==> src/rtl/aes_dec_ark_stage.sv <==
// AES-128 decryption AddRoundKey stage.
// Holds the NROUNDS+1 round keys and XORs each accepted state word with the
// key chosen by its round index. Results, together with routing flags for the
// inverse MixColumns block, leave through a 2-entry FIFO with valid/ready
// handshakes on both sides.
module aes_dec_ark_stage #(
  parameter int NROUNDS = 10
) (
  input  logic         clk,
  input  logic         rst,
  input  logic         key_wr,
  input  logic [3:0]   key_addr,
  input  logic [0:127] key_data,
  input  logic         in_valid,
  output logic         in_ready,
  input  logic [0:127] in_data,
  input  logic [3:0]   in_round,
  output logic         out_valid,
  input  logic         out_ready,
  output logic [0:127] out_data,
  output logic [3:0]   out_round,
  output logic         out_mix,
  output logic         out_last,
  output logic         out_err
);

  // One buffered result: data plus everything that travels with it.
  typedef struct packed {
    logic [0:127] data;
    logic [3:0]   round;
    logic         mix;
    logic         last;
    logic         err;
  } entry_t;

  // Key store: plain registers so the accept cycle can read combinationally.
  logic [0:127] key_q [0:NROUNDS];

  // Output FIFO state. head_q points at the oldest entry.
  entry_t       buf_q [0:1];
  entry_t       buf_d [0:1];
  logic         head_q, head_d;
  logic [1:0]   count_q, count_d;

  // Handshake qualifiers.
  logic         push, pop;
  logic         wr_idx;

  // Freshly computed entry for the word being offered.
  logic [0:127] key_sel;
  logic         round_err;
  entry_t       new_entry;

  // in_ready depends only on the registered occupancy, never on out_ready.
  assign in_ready  = (count_q < 2'd2);
  assign out_valid = (count_q != 2'd0);
  assign push      = in_valid && in_ready;
  assign pop       = out_valid && out_ready;

  // Head entry drives the outputs; entries are zeroed on reset so the
  // outputs show zero until the first word arrives.
  assign out_data  = buf_q[head_q].data;
  assign out_round = buf_q[head_q].round;
  assign out_mix   = buf_q[head_q].mix;
  assign out_last  = buf_q[head_q].last;
  assign out_err   = buf_q[head_q].err;

  // Select the round key; out-of-range rounds see an all-zero key.
  always_comb begin
    key_sel   = '0;
    round_err = (int'(in_round) > NROUNDS);
    for (int i = 0; i <= NROUNDS; i++) begin
      if (in_round == 4'(i)) begin
        key_sel = key_q[i];
      end
    end
  end

  // Build the result word and its routing flags.
  always_comb begin
    new_entry.data  = in_data ^ key_sel;
    new_entry.round = in_round;
    new_entry.mix   = (in_round != 4'd0) && (int'(in_round) <= NROUNDS - 1);
    new_entry.last  = (in_round == 4'd0);
    new_entry.err   = round_err;
  end

  // FIFO next-state: write slot is head when empty, the other slot otherwise.
  always_comb begin
    buf_d[0] = buf_q[0];
    buf_d[1] = buf_q[1];
    head_d   = head_q;
    count_d  = count_q;
    wr_idx   = head_q ^ (count_q == 2'd1);
    if (push) begin
      buf_d[wr_idx] = new_entry;
    end
    if (pop) begin
      head_d = ~head_q;
    end
    count_d = count_q + {1'b0, push} - {1'b0, pop};
  end

  // Key store update; indices above NROUNDS match no entry and are dropped.
  // A write in the accept cycle lands after the read, so the word sees the old key.
  always_ff @(posedge clk) begin
    for (int i = 0; i <= NROUNDS; i++) begin
      if (rst) begin
        key_q[i] <= '0;
      end else if (key_wr && (key_addr == 4'(i))) begin
        key_q[i] <= key_data;
      end
    end
  end

  // FIFO registers; reset discards in-flight words and blocks that edge's accept.
  always_ff @(posedge clk) begin
    if (rst) begin
      buf_q[0] <= '0;
      buf_q[1] <= '0;
      head_q   <= 1'b0;
      count_q  <= 2'd0;
    end else begin
      buf_q[0] <= buf_d[0];
      buf_q[1] <= buf_d[1];
      head_q   <= head_d;
      count_q  <= count_d;
    end
  end

endmodule

==> config.mk <==
export PLATFORM = ihp-sg13g2
export DESIGN_NAME = aes_dec_ark_stage
export DESIGN_NICKNAME = d
export VERILOG_FILES = /design/src/rtl/aes_dec_ark_stage.sv
export SDC_FILE = /design/constraint.sdc
export NUM_CORES = 2
export LEC_CHECK = 0
export BUFFER_PORTS_ARGS = -buffer_cell sg13g2_buf_4
export CAP_MARGIN = 20
export CORE_MARGIN = 20
export CORE_UTILIZATION = 50
export DETAILED_ROUTE_END_ITERATION = 10
export GPL_TIMING_DRIVEN = 0
export PLACE_DENSITY = 0.69
export SLEW_MARGIN = 20
export SYNTH_ARGS = -nofsm -noshare
export SYNTH_HDL_FRONTEND = slang
export SYNTH_SLANG_ARGS = --single-unit
==> constraint.sdc <==
create_clock -name clk -period 1.4 [get_ports clk]
set_input_delay 0.07 -clock clk [delete_from_list [all_inputs] [get_ports clk]]
set_output_delay 0.07 -clock clk [all_outputs]
set_load 0.03 [all_outputs]
## Word level (Yosys, flattened, before mapping)

Memories as Yosys holds them, arrays and structs flattened. A register that Yosys moved wholly into a read port is not among the register bits.
Index checks and enable logic that the tools add are counted.

| word-level totals | value |
|---|---|
| register bits | 3 |
| memory bits (writable) | 1678 |
| bits of input ports | 269 |
| output and inout port bits | 137 |
| logic and storage cells | 134 |
| memories kept | 2 |

| cells by class | value |
|---|---|
| add/sub/neg operators | 2 |
| $lt $le $gt $ge | 5 |
| eq/ne operators | 21 |
| mux-type cells | 66 |
| bitwise logic cells | 17 |
| reduce and logical (&&, ||, !) cells | 19 |

Memories:

| memory | depth | width | read ports | clocked after memory_dff | wr ports | line | source |
|---|---|---|---|---|---|---|---|
| key_q | 11 | 128 | 11 | 0 | 11 | 37 | `logic [0:127] key_q [0:NROUNDS];` |
| buf_q | 2 | 135 | 3 | 1 | 2 | 40 | `entry_t buf_q [0:1];` |

Operator list:

| kind | number |
|---|---|
| $mux 128 | 22 |
| $mux 135 | 3 |
| $bwmux 270 | 1 |
| $mux 270 | 1 |
| $demux 135 s1 | 1 |
| $xor 128x128->128 | 1 |
| $mux 1 | 38 |
| $eq 4x3->1 const B | 8 |
| $eq 4x4->1 const B | 6 |
| $eq 4x2->1 const B | 4 |
| $logic_and 1x1->1 | 15 |
| $or 1x1->1 | 13 |
| $eq 4x1->1 const B | 2 |
| $logic_not 4->1 | 2 |
| $gt 4x4->1 const B | 1 |
| $le 4x4->1 const B | 1 |
| $reduce_bool 4->1 | 1 |
| $add 2x1->2 | 1 |
| $eq 2x1->1 const B | 1 |
| $ge 2x2->1 const B | 1 |
| $lt 2x1->1 const B | 1 |
| $lt 2x2->1 const B | 1 |
| $not 1->2 | 1 |
| $reduce_bool 2->1 | 1 |
| other kinds (3) | 3 |

## Longest topological paths before layout

| depth | value |
|---|---|
| depth after elaboration | 16 |
| mapped depth | 11 |
| mapped depth without buffers | 6 |

## Worst setup path before layout

OpenSTA, ideal clock, no wires.

| timing | value |
|---|---|
| path type | input-to-reg |
| start | in in_round[0] |
| end | mem buf_q[1][20] in the netlist's numbering |
| library setup time | 0.130 ns |
| data arrival time | 1.040 ns |
| data required time | 1.270 ns |
| path slack | 0.230 ns |
| cell stages on the path | 10 |
| path buffers | 5 |
| cells stage by stage | buf_16 -> buf_16 -> buf_16 -> buf_16 -> buf_16 -> mux2_1 -> a221oi_1 -> nand4_1 -> xnor2_1 -> o21ai_1 |

RTL lines:

| item | line | source |
|---|---|---|
| start: declaration | 17 | `input logic [3:0] in_round,` |
| end: declaration | 40 |  |

==> results_dict.tcl <==
set metrics [dict create \
    wl_metal3_um 310400 \
    dr.max_layer_used "Metal5" \
    wl_metal2_um 263000 \
    setup-violations-final 560 \
    drv_fanout 9 \
    vias 96490 \
    status "finished with violations" \
    cap_violations 0 \
    relSlewSlack 0.5968 \
    synth_top_cell_by_area "dfrbpq_1" \
    viasPerCell 7.263 \
    die_w_um 606.1 \
    grt_pass1_wl_um 978600 \
    critical_path.max_stage_delay_ns 0.86 \
    finalCriticalPeriod_ns 2.088 \
    worst_slew_pin_slew_ns 1.011 \
    synthFlopType "dfrbpq_1" \
    coreArea_sq_um 318700 \
    htreeDepth 5 \
    portBuffers 395 \
    dieArea_sq_um 367400 \
    synth_comb_area_leader "simple AND/OR/NAND/NOR gates" \
    cts_tree "built" \
    power.density_nw_per_um2 575.1 \
    start_util 0.5028 \
    drt-total-wl_um 783700 \
    root_buffer "buf_16" \
    rsz0062_at_grt "true" \
    cts.clk_slew.worst_paths_ns 0.03 \
    synth_compound_gate_area_share 0.1389 \
    crit_top_cell "buf_16" \
    synth.distinct_cells 36 \
    synth_mux_area_frac 0.03850 \
    place.gp.congestion 0.6283 \
    critPathKind "in2reg" \
    final_hold_viol_count 0 \
    nWellTaps 0 \
    cts_sinks 1682 \
    yosysTopAreaCellShare 0.5142 \
    crit_arrival_ns 2.43 \
    chipHeight_um 606.1 \
    wl_per_cell_um 58.99 \
    synth-xor-area-share 0.01178 \
    pin_count 406 \
    fin_tns_setup_ns -73.15 \
    syn_inst 9430 \
    critPathLaunchType "input port" \
    dr_wl_metal4_um 160000 \
    worst_slack_ns -0.6883 \
    finClkSkew_ns 0.01960 \
    cp_max_fo 7 \
    ant_nets 0 \
    insertion_delay_ns 0.48 \
    ir_worst_vdd_mv 34.92 \
    required_ns 1.74 \
    violations "max-fanout violations, negative setup slack" \
    fillers 14350 \
    postSynthAreaPerCell_sq_um 16.99 \
    synthTopCellsByArea "dfrbpq_1 (51%), o21ai_1 (9.8%), nand2b_1 (8.9%), nand2_1 (7.7%), mux2_1 (3.8%)" \
    yosysWarnings 1 \
    synthToLayoutAreaGrowth_pct 35.66 \
    firstDrtPassIters 8 \
    clock_path_buffers 4 \
    ys_seq_elements 1682 \
    fin_total_pwr_mw 125.0 \
    p_leak_nw 8308 \
    cp-end-kind "flop" \
    worstHoldPathType "in2reg" \
    dp_hpwl_um 583800 \
    clock.fmax_mhz 478.9 \
    antenna_found_initial 22 \
    rows 149 \
    grt_max_degree 17 \
    critPathBufInv 10 \
    drcViolationCount 0 \
    cts_buffers 260 \
    nets 13500 \
    initialDrtViolationCount 14270 \
    slowest_stage "nand4_1" \
    syn-cell-area_sq_um 160200 \
    crit_family "simple AND/OR/NAND/NOR gates" \
    min_period_over_period 1.492 \
    ys_seq_area_frac 0.5142 \
    drive_above_1_share 0.1506 \
    grt_usage 0.2603 \
    grt_pass1_vias 84980 \
    grt_overflow 0 \
    yosys.area_share.simple 0.2081 \
    slew_viol_final 0 \
    crit_chain "buf_16 > buf_16 > buf_16 > buf_16 > buf_16 > buf_16 > buf_16 > buf_16 > buf_8 > mux2_1 > a221oi_1 > nand4_1 > xnor2_1 > buf_2 > o21ai_1" \
]
-- cell families (layout without fill, tap and decap cells) --
| logic type | after synthesis | in the layout |
|---|---|---|
| flops | 1682 | 1682 |
| simple gates | 3947 | 3947 |
| xor+xnor | 130 | 130 |
| mux | 340 | 340 |
| other cells | 1 | 1728 |
| buf+inv | 1019 | 3148 |
| compound gates | 2311 | 2311 |
-- worst paths after layout --
check,from,to,slack (ns),cells after the start
worst min-delay path,key_data[98],key_q[8][29],0.15,4
worst max-delay path,in_round[3],buf_q[0][57],-0.69,15
worst max register to register,key_q[10][50],buf_q[0][57],-0.58,6
worst min register to register,buf_q[1][17],buf_q[1][17],0.28,2
-- layout make-up --
cell class                 instances  area [sq um]  area share
tie                             1682         12210     0.05615
clock buffer                     274         12430     0.05717
multi-input combinational       6728         64110      0.2949
buffer                           959         15850     0.07292
sequential                      1682         82490      0.3794
antenna                           46         250.4    0.001152
inverter                          40         255.8    0.001177
timing repair buffer            1875         29810      0.1371
-- tightest hold or removal path, stage by stage --
cell and delay, ns:
dlygate4sd3_1 0.36, buf_4 0.08, nand2_1 0.03, o21ai_1 0.04
-- Yosys cell counts (89+ instances only) --
library cell and instances:
mux2_1 340, buf_4 359, nand4_1 108, a22oi_1 338, xnor2_1 110, buf_1 298
buf_2 97, a21o_1 92, nand2_1 1709, nand2b_1 1567, buf_8 208, a21oi_1 89
nand3_1 131, dfrbpq_1 1682, o21ai_1 1725
-- flip-flops by register name, indices dropped and copies added, names as in the netlist, named ones only --
register  flops
key_q      1408
buf_q       270
count_q       2
head_q        1
-- stage by stage --
stage            util  instance area, sq um  setup WS, ns  std cells  hold slack (ns)
2_1_floorplan       -                172500        0.2302      11110           0.1656
3_3_place_gp   0.5590                178200        -1.418      11510           0.2327
3_5_place_dp   0.5789                184500        -3.325      12350           0.2350
4_1_cts        0.6703                213600       -0.4014      13140        0.0005555
5_1_grt        0.6817                217300       -0.5218      13270         0.006078
6_report       0.6821                217400       -0.6883      13290           0.1473
-- cells in the final DEF (no fill, tap or decap), types with 108 or more instances in the layout --
| cell type | count |
|---|---|
| dfrbpq_1 | 1632 |
| buf_8 | 406 |
| tiehi | 1682 |
| o21ai_1 | 1725 |
| nand4_1 | 108 |
| buf_1 | 977 |
| dlygate4sd3_1 | 281 |
| buf_4 | 714 |
| a22oi_1 | 338 |
| nand2b_1 | 1564 |
| nand2_1 | 1699 |
| nand3_1 | 131 |
| xnor2_1 | 110 |
| mux2_1 | 331 |
| buf_2 | 183 |
| buf_16 | 547 |
-- where the power goes --
| group | internal, mW | switching (mW) |
|---|---|---|
| sequential | 66.5 | 0.407 |
| combinational | 5.81 | 7.85 |
| clock | 28.5 | 16.0 |
-- routing by layer --
layer	track usage	up-vias
Metal5	0.04369	-
Metal4	0.1300	2457
Metal3	0.3927	10470
Metal2	0.4915	44470
Metal1	-	39090
-- what timing repair did --
| action | CTS | global route |
|---|---|---|
| hold buffers | 280 | 1 |
| resized for setup | 1194 | 386 |
| endpoints found under the hold margin | 1407 | 1 |
| cloned | 0 | 0 |
| pin swaps | 254 | 263 |
| setup endpoints to repair | 469 | 438 |
| setup buffers | 250 | 132 |
Note: power is estimated with default switching activity, not from simulation.
